$ cat src/rtl/read_seq_pkg.sv
// ---------------------------------------------------------------------------
// read_seq_pkg
// Shared definitions for the read_sequencer slice: the FSM state encoding
// and default job constants.
// Optional feature macro: SEQ_TIMEOUT_EN (adds the ERROR state).
// ---------------------------------------------------------------------------
package read_seq_pkg;

    localparam int DEF_KERNEL_SIZE    = 9;     // kernel length, 32-bit words
    localparam int DEF_KERNEL_LATENCY = 2;     // extra BRAM read-latency cycles
    localparam int DEF_NUM_IMAGES     = 3;     // images per job
    localparam int DEF_IMAGE_PIXELS   = 784;   // pixel beats per image
    localparam int DEF_TIMEOUT_CYCLES = 4096;  // stalled-stream watchdog limit

    typedef enum logic [2:0] {
        IDLE         = 3'd0,
        LOAD_KERNEL  = 3'd1,
        IMAGE_REQ    = 3'd2,
        IMAGE_STREAM = 3'd3,
        DONE         = 3'd4
`ifdef SEQ_TIMEOUT_EN
        ,
        ERROR        = 3'd5
`endif
    } seq_state_t;

endpackage

$ cat src/rtl/seq_watchdog.sv
// ---------------------------------------------------------------------------
// seq_watchdog
// Loadable up-counter with a terminal flag. `load` forces the count to zero;
// otherwise the count advances while `en` is high and parks at LIMIT-1.
// Used by read_sequencer only when SEQ_TIMEOUT_EN is defined.
//
// Ports:
//   clk      in   clock, rising edge
//   reset    in   asynchronous, active-low clear
//   load     in   restart the count at zero
//   en       in   count this cycle
//   terminal out  count has reached LIMIT-1
// ---------------------------------------------------------------------------
module seq_watchdog #(
    parameter int LIMIT = 4096
) (
    input  logic clk,
    input  logic reset,
    input  logic load,
    input  logic en,
    output logic terminal
);

    localparam int W = (LIMIT > 2) ? $clog2(LIMIT) : 1;
    localparam logic [W-1:0] LAST = W'(LIMIT - 1);

    logic [W-1:0] count;

    assign terminal = (count == LAST);

    always_ff @(posedge clk or negedge reset) begin
        if (!reset) begin
            count <= '0;
        end else if (load) begin
            count <= '0;
        end else if (en && !terminal) begin
            count <= count + 1'b1;
        end
    end

endmodule

$ cat src/rtl/read_sequencer.sv
// ---------------------------------------------------------------------------
// read_sequencer
// Control FSM that runs one read_module job: optional kernel load, then
// NUM_IMAGES image requests, each closed by IMAGE_PIXELS pixel beats, then an
// interrupt held until the PS acknowledges it.
// Optional feature macro: SEQ_TIMEOUT_EN (stalled-stream watchdog + ERROR).
//
// Ports:
//   clk          in   clock, rising edge
//   reset        in   asynchronous, active-low; clears all state and outputs
//   start        in   job request (level), sampled in IDLE only
//   skip_kernel  in   sampled with start; 1 skips the kernel load
//   ack          in   interrupt acknowledge (DONE / ERROR only)
//   pixel_valid  in   pixel strobe from read_module
//   read_kernel  out  kernel load request
//   read_image   out  one-cycle image start pulse
//   interrupt    out  job done or error, held until ack
//   busy         out  high in every state except IDLE
//   image_idx    out  current image index
//   pixel_cnt    out  pixels received in the current image
//   timeout_err  out  watchdog fired (0 when the watchdog is not built)
//   dbg_state    out  current FSM state, for observation only
//
// Handshake: pixel_valid is a one-way strobe with no ready. Every cycle it
// is high while the FSM is in IMAGE_STREAM is one accepted beat; in any
// other state it is dropped without effect.
// ---------------------------------------------------------------------------
module read_sequencer
    import read_seq_pkg::*;
#(
    parameter int KERNEL_SIZE    = DEF_KERNEL_SIZE,
    parameter int KERNEL_LATENCY = DEF_KERNEL_LATENCY,
    parameter int NUM_IMAGES     = DEF_NUM_IMAGES,
    parameter int IMAGE_PIXELS   = DEF_IMAGE_PIXELS,
    parameter int TIMEOUT_CYCLES = DEF_TIMEOUT_CYCLES,
    localparam int IDX_W = (NUM_IMAGES > 1) ? $clog2(NUM_IMAGES) : 1,
    localparam int CNT_W = $clog2(IMAGE_PIXELS + 1)
) (
    input  logic             clk,
    input  logic             reset,
    input  logic             start,
    input  logic             skip_kernel,
    input  logic             ack,
    input  logic             pixel_valid,
    output logic             read_kernel,
    output logic             read_image,
    output logic             interrupt,
    output logic             busy,
    output logic [IDX_W-1:0] image_idx,
    output logic [CNT_W-1:0] pixel_cnt,
    output logic             timeout_err,
    output seq_state_t       dbg_state
);

    localparam int KWIN = KERNEL_SIZE + KERNEL_LATENCY;
    localparam int KW   = (KWIN > 2) ? $clog2(KWIN) : 1;

    // The down-counter is loaded with window-1 so LOAD_KERNEL lasts exactly
    // KWIN cycles (it leaves on the cycle the count reads zero).
    localparam logic [KW-1:0]    KLOAD    = KW'(KWIN - 1);
    localparam logic [CNT_W-1:0] PIX_MAX  = CNT_W'(IMAGE_PIXELS);
    localparam logic [CNT_W-1:0] PIX_LAST = CNT_W'(IMAGE_PIXELS - 1);
    localparam logic [IDX_W-1:0] IDX_LAST = IDX_W'(NUM_IMAGES - 1);

    // Elaboration-time sanity check of the configuration.
    if (KWIN < 1 || NUM_IMAGES < 1 || IMAGE_PIXELS < 1 || TIMEOUT_CYCLES < 2) begin : g_param_check
        $error("read_sequencer: illegal parameter set");
    end

    seq_state_t       state, state_nxt;
    logic [KW-1:0]    kcnt, kcnt_nxt;
    logic [IDX_W-1:0] idx_nxt;
    logic [CNT_W-1:0] pcnt_nxt;

    assign dbg_state = state;

`ifdef SEQ_TIMEOUT_EN
    logic wd_terminal;

    // Restart on stream entry (from IMAGE_REQ) and on every accepted beat,
    // so the watchdog measures idle cycles since the last sign of life.
    seq_watchdog #(
        .LIMIT (TIMEOUT_CYCLES)
    ) u_watchdog (
        .clk      (clk),
        .reset    (reset),
        .load     ((state == IMAGE_REQ) || ((state == IMAGE_STREAM) && pixel_valid)),
        .en       (state == IMAGE_STREAM),
        .terminal (wd_terminal)
    );
`else
    assign timeout_err = 1'b0;
`endif

    // Next-state and next-value logic.
    always_comb begin
        state_nxt = state;
        kcnt_nxt  = kcnt;
        idx_nxt   = image_idx;
        pcnt_nxt  = pixel_cnt;

        case (state)
            IDLE: begin
                if (start) begin
                    idx_nxt = '0;
                    if (skip_kernel) begin
                        state_nxt = IMAGE_REQ;
                    end else begin
                        state_nxt = LOAD_KERNEL;
                        kcnt_nxt  = KLOAD;
                    end
                end
            end
            LOAD_KERNEL: begin
                if (kcnt == '0) begin
                    state_nxt = IMAGE_REQ;
                end else begin
                    kcnt_nxt = kcnt - 1'b1;
                end
            end
            IMAGE_REQ: begin
                state_nxt = IMAGE_STREAM;
            end
            IMAGE_STREAM: begin
                if (pixel_valid) begin
                    if (pixel_cnt != PIX_MAX) begin
                        pcnt_nxt = pixel_cnt + 1'b1;
                    end
                    if (pixel_cnt == PIX_LAST) begin
                        if (image_idx == IDX_LAST) begin
                            state_nxt = DONE;
                        end else begin
                            idx_nxt   = image_idx + 1'b1;
                            state_nxt = IMAGE_REQ;
                        end
                    end
                end
`ifdef SEQ_TIMEOUT_EN
                else if (wd_terminal) begin
                    state_nxt = ERROR;
                end
`endif
            end
            DONE: begin
                // ack takes priority over start: the FSM lands in IDLE and
                // only looks at start from the next cycle on.
                if (ack) begin
                    state_nxt = IDLE;
                end
            end
`ifdef SEQ_TIMEOUT_EN
            ERROR: begin
                if (ack) begin
                    state_nxt = IDLE;
                end
            end
`endif
            default: begin
                state_nxt = IDLE;
            end
        endcase

        // The pixel count reads zero in the same cycle as the read_image pulse.
        if (state_nxt == IMAGE_REQ) begin
            pcnt_nxt = '0;
        end
    end

    // State register plus registered outputs decoded from the next state,
    // so every output changes on the same edge as the state it reflects.
    always_ff @(posedge clk or negedge reset) begin
        if (!reset) begin
            state       <= IDLE;
            kcnt        <= '0;
            image_idx   <= '0;
            pixel_cnt   <= '0;
            read_kernel <= 1'b0;
            read_image  <= 1'b0;
            interrupt   <= 1'b0;
            busy        <= 1'b0;
        end else begin
            state       <= state_nxt;
            kcnt        <= kcnt_nxt;
            image_idx   <= idx_nxt;
            pixel_cnt   <= pcnt_nxt;
            read_kernel <= (state_nxt == LOAD_KERNEL);
            read_image  <= (state_nxt == IMAGE_REQ);
            busy        <= (state_nxt != IDLE);
`ifdef SEQ_TIMEOUT_EN
            interrupt   <= (state_nxt == DONE) || (state_nxt == ERROR);
`else
            interrupt   <= (state_nxt == DONE);
`endif
        end
    end

`ifdef SEQ_TIMEOUT_EN
    always_ff @(posedge clk or negedge reset) begin
        if (!reset) begin
            timeout_err <= 1'b0;
        end else begin
            timeout_err <= (state_nxt == ERROR);
        end
    end
`endif

endmodule

$ cat config.mk
export PLATFORM = asap7
export DESIGN_NAME = read_sequencer
export DESIGN_NICKNAME = d
export VERILOG_FILES = /design/src/rtl/read_seq_pkg.sv /design/src/rtl/seq_watchdog.sv /design/src/rtl/read_sequencer.sv
export SDC_FILE = /design/constraint.sdc
export NUM_CORES = 1
export LEC_CHECK = 0
export BUFFER_PORTS_ARGS = -buffer_cell BUFx2_ASAP7_75t_R
export CAP_MARGIN = 20
export CELL_PAD_IN_SITES_DETAIL_PLACEMENT = 1
export CELL_PAD_IN_SITES_GLOBAL_PLACEMENT = 2
export CORE_ASPECT_RATIO = 1.2
export CORE_UTILIZATION = 32
export CORNER = BC
export DETAILED_ROUTE_END_ITERATION = 8
export PLACE_DENSITY_LB_ADDON = 0.1
export SLEW_MARGIN = 10
export SYNTH_ARGS = -nofsm -noshare
export SYNTH_HDL_FRONTEND = slang
export SYNTH_SLANG_ARGS = --single-unit
$ cat constraint.sdc
# times in ps, capacitances in fF
create_clock -name clk -period 180 [get_ports clk]
set_input_delay 9 -clock clk [delete_from_list [all_inputs] [get_ports clk]]
set_output_delay 9 -clock clk [all_outputs]
set_load 3 [all_outputs]
==> flow_summary.json, run 1 <==
{
  "outcome": "finished, violations left",
  "violations": "setup timing",
  "multiInputGateArea_um2": 7.83,
  "hold_class": "input pin to async pin",
  "fp-row-count": 29,
  "wl_m4_um": 24,
  "clock_path_buffers": 2,
  "r2r_slack_ps": -10,
  "cts_tree": "done",
  "drt_iter0_markers": 23,
  "rsz0062_at_grt": "yes",
  "n_fill_cell": 409,
  "io_pins": 26,
  "fmax_mhz": 5260,
  "synth.distinct_cells": 30,
  "root_buffer": "BUFx2",
  "maxCapViolations": 0,
  "grt_usage_pct": 6.09,
  "path_clk_slew_ps": 28,
  "drc": 0,
  "hold_viol_final": 0,
  "synth_warnings": 1,
  "regArea_um2": 8.34,
  "setup_viol": 10,
  "grt_pass1_vias": 1546,
  "num_vias": 1556,
  "nets": 237,
  "dieHeight_um": 10.1,
  "slowest_delay_ps": 47,
  "cpMaxStageDelayCell": "DFFASRHQNx1",
  "wl_um": 433,
  "layout_setup_ws_ps": -10.1,
  "vdd_drop_max_mv": 4.24,
  "ant_nets": 0,
  "wl_per_cell_um": 1.50,
  "placeableCoreArea_um2": 52.4,
  "drive_above_1_share_pct": 49.6,
  "htreeDepth": 1,
  "required_ps": 203,
  "path_cells": "OR4x2 > OR3x2 > OR5x1 > XNOR2x1 > AND2x4",
  "dr_wl_m3_um": 232,
  "synth_top_area_cell": "DFFASRHQNx1",
  "clock_latency_ps": 35,
  "n_antenna_cell": 0,
  "detailed_place_hpwl_um": 329,
  "grt_first_pass_wirelength_um": 682,
  "synthCells": 126,
  "worstSetupEndpointType": "flip-flop",
  "fin_util_pct": 52.3,
  "start_kind": "flip-flop",
  "power_per_cell_area_nw_per_um2": 30200,
  "io_buffers": 24,
  "ys.flop_type": "DFFASRHQNx1",
  "synth.area.top_cells": "DFFASRHQNx1 (48%), INVx1 (5.0%), OR3x1 (5.0%), NAND2x1 (4.5%), OAI21x1 (4.0%)",
  "max-slew-margin-rel_pct": 76.8,
  "skew_ps": 3.27,
  "finalCritPeriodShare_pct": 106,
  "gp_congestion": 0.506,
  "cts_made_buffers": 3,
  "syn2layout_area_growth_pct": 56.3,
  "reg2reg_depth": 5,
  "final_max_slew_viol_count": 0,
  "grt_max_degree": 23,
  "die_w_um": 8.76,
  "async_flop_share_pct": 100,
  "die-area_um2": 88.6,
  "arrival_ps": 213,
  "routedLengthm2_um": 161,
  "reg2reg_to": "pixel_cnt[9]$_DFFE_PN0P_",
  "ys_seq_area_share_pct": 47.5,
  "synth.top_cell.area_share_pct": 47.5,
  "yosys_register_bits": 22,
  "final_cell_mix": "BUFx3 (48), BUFx2 (34), DFFASRHQNx1 (22), TIEHIx1 (22), INVx1 (18)",
  "fin_crit_ps": 190,
  "first_pass_iters": 3,
  "start_util_pct": 33.5,
  "fin_hold_ws_ps": 2.88,
  "cts_sinks": 22,
  "r2r_start": "pixel_cnt[1]$_DFFE_PN0P_",
  "mostFrequentLayoutCell": "BUFx3",
  "syn_area_um2": 17.6,
  "syn_avg_cell_area_um2": 0.139,
  "tightest_slew_ps": 74.2,
  "vias_per_cell": 5.40,
  "crit_type": "flip-flop to flip-flop",
  "gr-total-overflow": 0,
  "leakagePower_uw": 0.0173,
  "critPathMaxFanout": 4
}
state kept, by name (all words and copies together) (netlist names):
register and cells:
image_idx 2, dbg_state 2, read_image 1, kcnt 4, interrupt 1, pixel_cnt 10, read_kernel 1, busy 1
cells by family (layout without fill, tap and decap cells):
group           Yosys count  count (layout)  share of synthesized area (%)
simple gates             50              50                           27.2
other cells               2              23                          0.498
buf+inv                  28             111                           8.14
flops                    22              22                           47.5
xor+xnor                  3               3                           2.82
compound gates           21              21                           13.9
timing repair:
action,CTS,global route
hold buffers,5,1
setup endpoints to repair,12,16
cloned,0,0
hold endpoints to repair,25,1
pin swaps,12,13
setup buffers,9,12
resized for setup,1,5
Yosys cell counts (2+ instances only):
library cell and n:
OAI22x1 2, OA21x2 3, OR5x1 3, AOI21x1 3, OR3x1 10, OAI21x1 6
AND5x1 2, OR2x2 2, DFFASRHQNx1 22, XNOR2x2 2, NAND2x1 9, INVx2 4
INVx1 20, AO21x1 3, BUFx2 2, AND2x2 4, BUFx3 2, OR4x1 4
AND4x1 4, OA211x2 3, AND3x1 7
metal layers:
layer	track usage [%]	vias up	share of wire, %
M5	1.97	0	3.2
M7	0	-	0
M3	13.9	59	54
M1	-	612	-
M4	1.72	16	5.5
M6	0	0	0
M2	11.9	869	37
where the power goes:
| group | switching (uW) | internal (uW) | leakage [uW] | total (uW) |
|---|---|---|---|---|
| Sequential | 39.2 | 237 | 0.00253 | 276 |
| Combinational | 204 | 245 | 0.0145 | 448 |
| Clock | 56.7 | 47.7 | 0.000283 | 104 |
| Total | 300 | 529 | 0.0173 | 829 |
worst max path at each step:
| stage | start | to | slack, ps | cells after the start |
|---|---|---|---|---|
| 3_3_place_gp | pixel_cnt[6]$_DFFE_PN0P_ | pixel_cnt[3]$_DFFE_PN0P_ | -12 | 5 |
| 5_1_grt | dbg_state[0]$_DFF_PN0_ | pixel_cnt[7]$_DFFE_PN0P_ | -13 | 6 |
| 3_5_place_dp | pixel_cnt[1]$_DFFE_PN0P_ | pixel_cnt[9]$_DFFE_PN0P_ | -12 | 5 |
| 4_1_cts | pixel_cnt[2]$_DFFE_PN0P_ | pixel_cnt[9]$_DFFE_PN0P_ | -9 | 5 |
| 2_1_floorplan | pixel_cnt[1]$_DFFE_PN0P_ | pixel_cnt[9]$_DFFE_PN0P_ | -21 | 5 |
| 6_report | pixel_cnt[1]$_DFFE_PN0P_ | pixel_cnt[9]$_DFFE_PN0P_ | -10 | 5 |
critical path: cells and delay by family, from the launching register on:
kind,cells,cell delay (ps)
simple gates,4,117
flops,1,47
xor+xnor,1,12
layout make-up:
class / count / area share [%]
Sequential cell: 22 / 30.4
Multi-Input combinational cell: 74 / 28.5
Timing Repair Buffer: 83 / 25.7
Tap cell: 58 / 6.16
Inverter: 24 / 4.14
Tie cell: 23 / 3.67
Clock buffer: 4 / 1.43
per-stage QoR:
step                setup TNS (ps)  power (uW)  cell area (um^2)  cells  worst slack, ps
finish                       -57.9         829              27.4    288            -10.1
global route                  -120         859              27.4    288            -12.8
CTS                          -24.9         812              26.1    275            -8.91
detailed placement           -94.8         679              24.5    257            -12.1
global placement             -88.5         676              24.5    257            -11.7
floorplan                    -79.2         514              18.6    147            -20.8
(Power assumes the default switching activity.)
==> run 2, diff against run 1 <==
--- a/config.mk
+++ b/config.mk
@@ -14,6 +14,8 @@
 export CORNER = BC
 export DETAILED_ROUTE_END_ITERATION = 8
 export PLACE_DENSITY_LB_ADDON = 0.1
+export REMOVE_ABC_BUFFERS = 1
+export SKIP_LAST_GASP = 1
 export SLEW_MARGIN = 10
 export SYNTH_ARGS = -nofsm -noshare
 export SYNTH_HDL_FRONTEND = slang
==> run 2 against run 1 <==
- the run still ends with setup timing unresolved
- critical endpoint is now pixel_cnt[7]$_DFFE_PN0P_
- cell count is 3.1% lower
- worst setup slack better by 1.2 ps
- design area shrank 3.9%
==> flow_summary.json, run 2 (synthesis results as in run 1) <==
{
  "outcome": "finished, violations left",
  "violations": "setup timing",
  "cts_sinks": 22,
  "gp_congestion": 0.510,
  "detailed_place_hpwl_um": 347,
  "vias_per_cell": 5.43,
  "grt_usage_pct": 6.45,
  "wl_per_cell_um": 1.62,
  "largest_reg_flops": 10,
  "drc": 0,
  "drive_above_1_share_pct": 46.6,
  "clock_latency_ps": 36,
  "vdd_drop_max_mv": 3.56,
  "placeableCoreArea_um2": 52.4,
  "first_pass_iters": 2,
  "final_max_slew_viol_count": 0,
  "worstSetupEndpointType": "flip-flop",
  "skew_ps": 3.31,
  "hold_viol_final": 0,
  "path_clk_slew_ps": 30,
  "finalCritPeriodShare_pct": 105,
  "fin_hold_ws_ps": 1.58,
  "setup_viol": 9,
  "wl_um": 451,
  "start_kind": "flip-flop",
  "max-slew-margin-rel_pct": 76.8,
  "htreeDepth": 1,
  "rsz0062_at_grt": "yes",
  "fp-row-count": 29,
  "fin_util_pct": 50.3,
  "power_per_cell_area_nw_per_um2": 29600,
  "die-area_um2": 88.6,
  "io_pins": 26,
  "final_cell_mix": "BUFx3 (42), BUFx2 (33), DFFASRHQNx1 (22), TIEHIx1 (22), INVx1 (19)",
  "mostFrequentLayoutCell": "BUFx3",
  "largestRegisters": "pixel_cnt x10, kcnt x4",
  "die_w_um": 8.76,
  "leakagePower_uw": 0.0159,
  "clock_path_buffers": 2,
  "drt_iter0_markers": 18,
  "fmax_mhz": 5290,
  "fin_crit_ps": 189,
  "nets": 228,
  "grt_first_pass_wirelength_um": 724,
  "critPathMaxFanout": 4,
  "root_buffer": "BUFx2",
  "gr-total-overflow": 0,
  "hold_class": "input pin to async pin",
  "start_util_pct": 33.5,
  "num_vias": 1515,
  "top_register": "pixel_cnt",
  "grt_pass1_vias": 1576,
  "arrival_ps": 215,
  "ant_nets": 0,
  "dieHeight_um": 10.1,
  "crit_type": "flip-flop to flip-flop",
  "required_ps": 206,
  "n_antenna_cell": 0,
  "tightest_slew_ps": 74.3,
  "syn2layout_area_growth_pct": 50.3,
  "maxCapViolations": 0,
  "finalPower_uw": 782,
  "grt_max_degree": 23,
  "io_buffers": 24,
  "cts_tree": "done",
  "tns_ps": -36.9,
  "layout_setup_ws_ps": -8.91,
  "pre_cts_ws_ps": -12.5,
  "cts_made_buffers": 3
}
-- run 2: changes by cell type in the layout (fill, tap and decap cells not counted), sizes merged --
cell / before / now
INV: 24 / 25
NAND2: 9 / 10
BUF: 87 / 76
-- run 2: per-layer routing --
metal	routed length (um)	up-vias	GRT usage, %	part of all wire (%)
M3	244	47	14.4	54
M2	176	854	13.1	39
M7	0	-	0	0
M4	18	19	1.67	4.0
M5	12	0	1.97	2.7
M6	0	0	0	0
M1	-	595	-	-
-- run 2: final cells by class --
| type | instances | area, um^2 |
|---|---|---|
| fill | 386 | 26.1 |
| clock buffer | 3 | 0.219 |
| multi-input combinational | 75 | 7.92 |
| sequential | 22 | 8.34 |
| tap | 58 | 1.69 |
| tie | 23 | 1.01 |
| timing repair buffer | 73 | 6.01 |
| inverter | 24 | 1.12 |
| clock inverter | 1 | 0.0729 |
-- run 2: what timing repair did --
item | in CTS | in global routing
setup buffers | 8 | 2
resized for setup | 3 | 2
hold endpoints to repair | 25 | 0
hold buffers | 6 | 0
gates cloned | 0 | 1
endpoints found under the setup margin | 15 | 17
pin swaps | 9 | 7
-- run 2: power breakdown --
group	internal [uW]	switching (uW)	leakage, uW
registers	237	38.1	0.00253
clock network	26.1	61.8	0.000179
logic	221	199	0.0132
-- run 2: final timing paths --
check,start,to,slack [ps],cells after the start
hold reg to reg,kcnt[0]$_DFFE_PN0P_,kcnt[0]$_DFFE_PN0P_,53,2
max in group asynchronous,reset,pixel_cnt[5]$_DFFE_PN0P_,161,3
setup reg to reg,pixel_cnt[2]$_DFFE_PN0P_,pixel_cnt[7]$_DFFE_PN0P_,-9,6
setup / recovery,pixel_cnt[2]$_DFFE_PN0P_,pixel_cnt[7]$_DFFE_PN0P_,-9,6
min in group clk,skip_kernel,kcnt[3]$_DFFE_PN0P_,3,4
hold / removal,reset,kcnt[0]$_DFFE_PN0P_,2,3
-- run 2: through the flow --
step	std cells	instance area, um^2
2_1_floorplan	143	18.2
3_3_place_gp	258	24.5
3_5_place_dp	258	24.5
4_1_cts	276	26.0
5_1_grt	279	26.4
6_report	279	26.4
-- run 2: worst max-delay path, stage by stage (launching register included) --
cell and delay (ps):
DFFASRHQNx1 48, OR4x2 37, OR3x2 28, BUFx3 15, OR3x1 22, NAND2x1 9, AND3x1 18
==> run 3, diff against run 2 <==
--- a/config.mk
+++ b/config.mk
@@ -15,7 +15,6 @@
 export DETAILED_ROUTE_END_ITERATION = 8
 export PLACE_DENSITY_LB_ADDON = 0.1
 export REMOVE_ABC_BUFFERS = 1
-export SKIP_LAST_GASP = 1
 export SLEW_MARGIN = 10
 export SYNTH_ARGS = -nofsm -noshare
 export SYNTH_HDL_FRONTEND = slang
==> run 3 against run 2 <==
- the run still ends with setup timing unresolved
- worst setup slack lost 0.34 ps
- combinational power hardly changed
- worst hold slack got worse by 0.099 ps
- global-route usage stayed put
- clock-buffer cell count unchanged
- clock power is essentially flat
- sequential share of layout area barely moved
- maximum frequency down 0.18%
==> flow_summary.json, run 3 (synthesis results as in run 1) <==
{
  "slowest_delay_ps": 48,
  "r2r_slack_ps": -9,
  "setup_viol": 9,
  "tightest_slew_ps": 74.1,
  "finalNonFillerCells": 279,
  "outcome": "finished, violations left",
  "hold_class": "input pin to async pin",
  "root_buffer": "BUFx2",
  "reg2reg_depth": 6,
  "fin_hold_ws_ps": 1.48,
  "fin_crit_ps": 189,
  "power_per_cell_area_nw_per_um2": 29700,
  "cts_tree": "done",
  "r2r_start": "pixel_cnt[2]$_DFFE_PN0P_",
  "placeableCoreArea_um2": 52.4,
  "ant_nets": 0,
  "start_util_pct": 33.5,
  "final_max_slew_viol_count": 0,
  "drive_above_1_share_pct": 47.1,
  "critPathMaxFanout": 4,
  "final_cell_mix": "BUFx3 (42), BUFx2 (33), DFFASRHQNx1 (22), TIEHIx1 (22), INVx1 (18)",
  "mostFrequentLayoutCell": "BUFx3",
  "cpMaxStageDelayCell": "DFFASRHQNx1",
  "syn2layout_area_growth_pct": 50.3,
  "num_vias": 1509,
  "leakagePower_uw": 0.0159,
  "dieHeight_um": 10.1,
  "vdd_drop_max_mv": 3.57,
  "worstSetupEndpointType": "flip-flop",
  "die-area_um2": 88.6,
  "rsz0062_at_grt": "yes",
  "arrival_ps": 215,
  "die_w_um": 8.76,
  "clock_path_buffers": 2,
  "tns_ps": -36.2,
  "wl_per_cell_um": 1.63,
  "grt_max_degree": 23,
  "wl_um": 454,
  "maxCapViolations": 0,
  "cts_made_buffers": 3,
  "gp_congestion": 0.510,
  "n_fill_cell": 387,
  "grt_first_pass_wirelength_um": 724,
  "path_cells": "OR4x2 > OR3x2 > BUFx3 > OR3x1 > NAND2x1 > AND3x1",
  "start_kind": "flip-flop",
  "clock_latency_ps": 36,
  "fp-row-count": 29,
  "max-slew-margin-rel_pct": 76.8,
  "largestRegisters": "pixel_cnt x10, kcnt x4",
  "finalPower_uw": 783,
  "top_register": "pixel_cnt",
  "fin_util_pct": 50.3,
  "hold_viol_final": 0,
  "required_ps": 206,
  "layout_setup_ws_ps": -9.25,
  "largest_reg_flops": 10,
  "fmax_mhz": 5280,
  "reg2reg_to": "pixel_cnt[7]$_DFFE_PN0P_",
  "gr-total-overflow": 0,
  "grt_usage_pct": 6.45,
  "io_buffers": 24,
  "drc": 0,
  "grt_pass1_vias": 1572,
  "io_pins": 26,
  "path_clk_slew_ps": 30,
  "path_buf_inv": 1,
  "htreeDepth": 1,
  "violations": "setup timing",
  "cts_sinks": 22,
  "crit_type": "flip-flop to flip-flop",
  "cp_top_family": "simple AND/OR/NAND/NOR gates",
  "n_antenna_cell": 0,
  "vias_per_cell": 5.41,
  "detailed_place_hpwl_um": 347,
  "nets": 228,
  "skew_ps": 3.32,
  "finalCritPeriodShare_pct": 105,
  "drt_iter0_markers": 19,
  "placed_cells": 258,
  "first_pass_iters": 2
}
run 3: cell types whose count changed in the layout (fill, tap and decap cells not counted):
| cell | previous run | this run |
|---|---|---|
| INVx1 | 19 | 18 |
| INVx2 | 5 | 6 |
run 3: how the worst max path moves through the flow:
stage,startpoint,endpoint,cells after the start
global route,dbg_state[1]$_DFF_PN0_,pixel_cnt[9]$_DFFE_PN0P_,5
global placement,pixel_cnt[3]$_DFFE_PN0P_,pixel_cnt[3]$_DFFE_PN0P_,5
detailed placement,pixel_cnt[3]$_DFFE_PN0P_,pixel_cnt[9]$_DFFE_PN0P_,5
floorplan,interrupt$_DFF_PN0_,pixel_cnt[9]$_DFFE_PN0P_,5
finish,pixel_cnt[2]$_DFFE_PN0P_,pixel_cnt[7]$_DFFE_PN0P_,6
CTS,pixel_cnt[1]$_DFFE_PN0P_,pixel_cnt[7]$_DFFE_PN0P_,6
run 3: stage by stage:
| step | setup WS, ps | instance area, um^2 |
|---|---|---|
| floorplan | -23.7 | 18.2 |
| global placement | -10.3 | 24.5 |
| detailed placement | -12.5 | 24.5 |
| CTS | -8.38 | 26.0 |
| global route | -14.5 | 26.4 |
| finish | -9.25 | 26.4 |
run 3: final cells by class:
| class | instances | area (um^2) | share of cell area, % |
|---|---|---|---|
| multi-input cells | 75 | 7.92 | 30.0 |
| clock buffers | 3 | 0.219 | 0.829 |
| inverters | 24 | 1.14 | 4.31 |
| flip-flops and latches | 22 | 8.34 | 31.6 |
| well taps | 58 | 1.69 | 6.41 |
| repair buffers | 73 | 6.01 | 22.8 |
| clock inverters | 1 | 0.0729 | 0.276 |
| tie cells | 23 | 1.01 | 3.81 |
run 3: where the power goes:
part / internal [uW] / switching [uW]
clock: 26.1 / 61.9
sequential: 237 / 38.3
combinational: 221 / 199
total: 484 / 299
run 3: timing repair:
| item | in CTS | in global routing |
|---|---|---|
| gates resized for setup | 3 | 3 |
| gates cloned | 0 | 1 |
| endpoints found under the setup margin | 15 | 17 |
| hold buffers | 6 | 0 |
| pin swaps | 10 | 4 |
| hold endpoints to repair | 25 | 0 |
| setup buffers | 8 | 2 |
run 3: worst register-to-register path: stages (launching register included):
cell         delay, ps
DFFASRHQNx1         48
OR4x2               37
OR3x2               29
BUFx3               15
OR3x1               22
NAND2x1              9
AND3x1              18
run 3: per-layer routing:
metal,track usage [%],wire (um),up-vias
M6,0,0,0
M4,1.67,18,19
M7,0,0,-
M1,-,-,595
M5,1.97,13,0
M3,14.4,245,43
M2,13.1,177,852
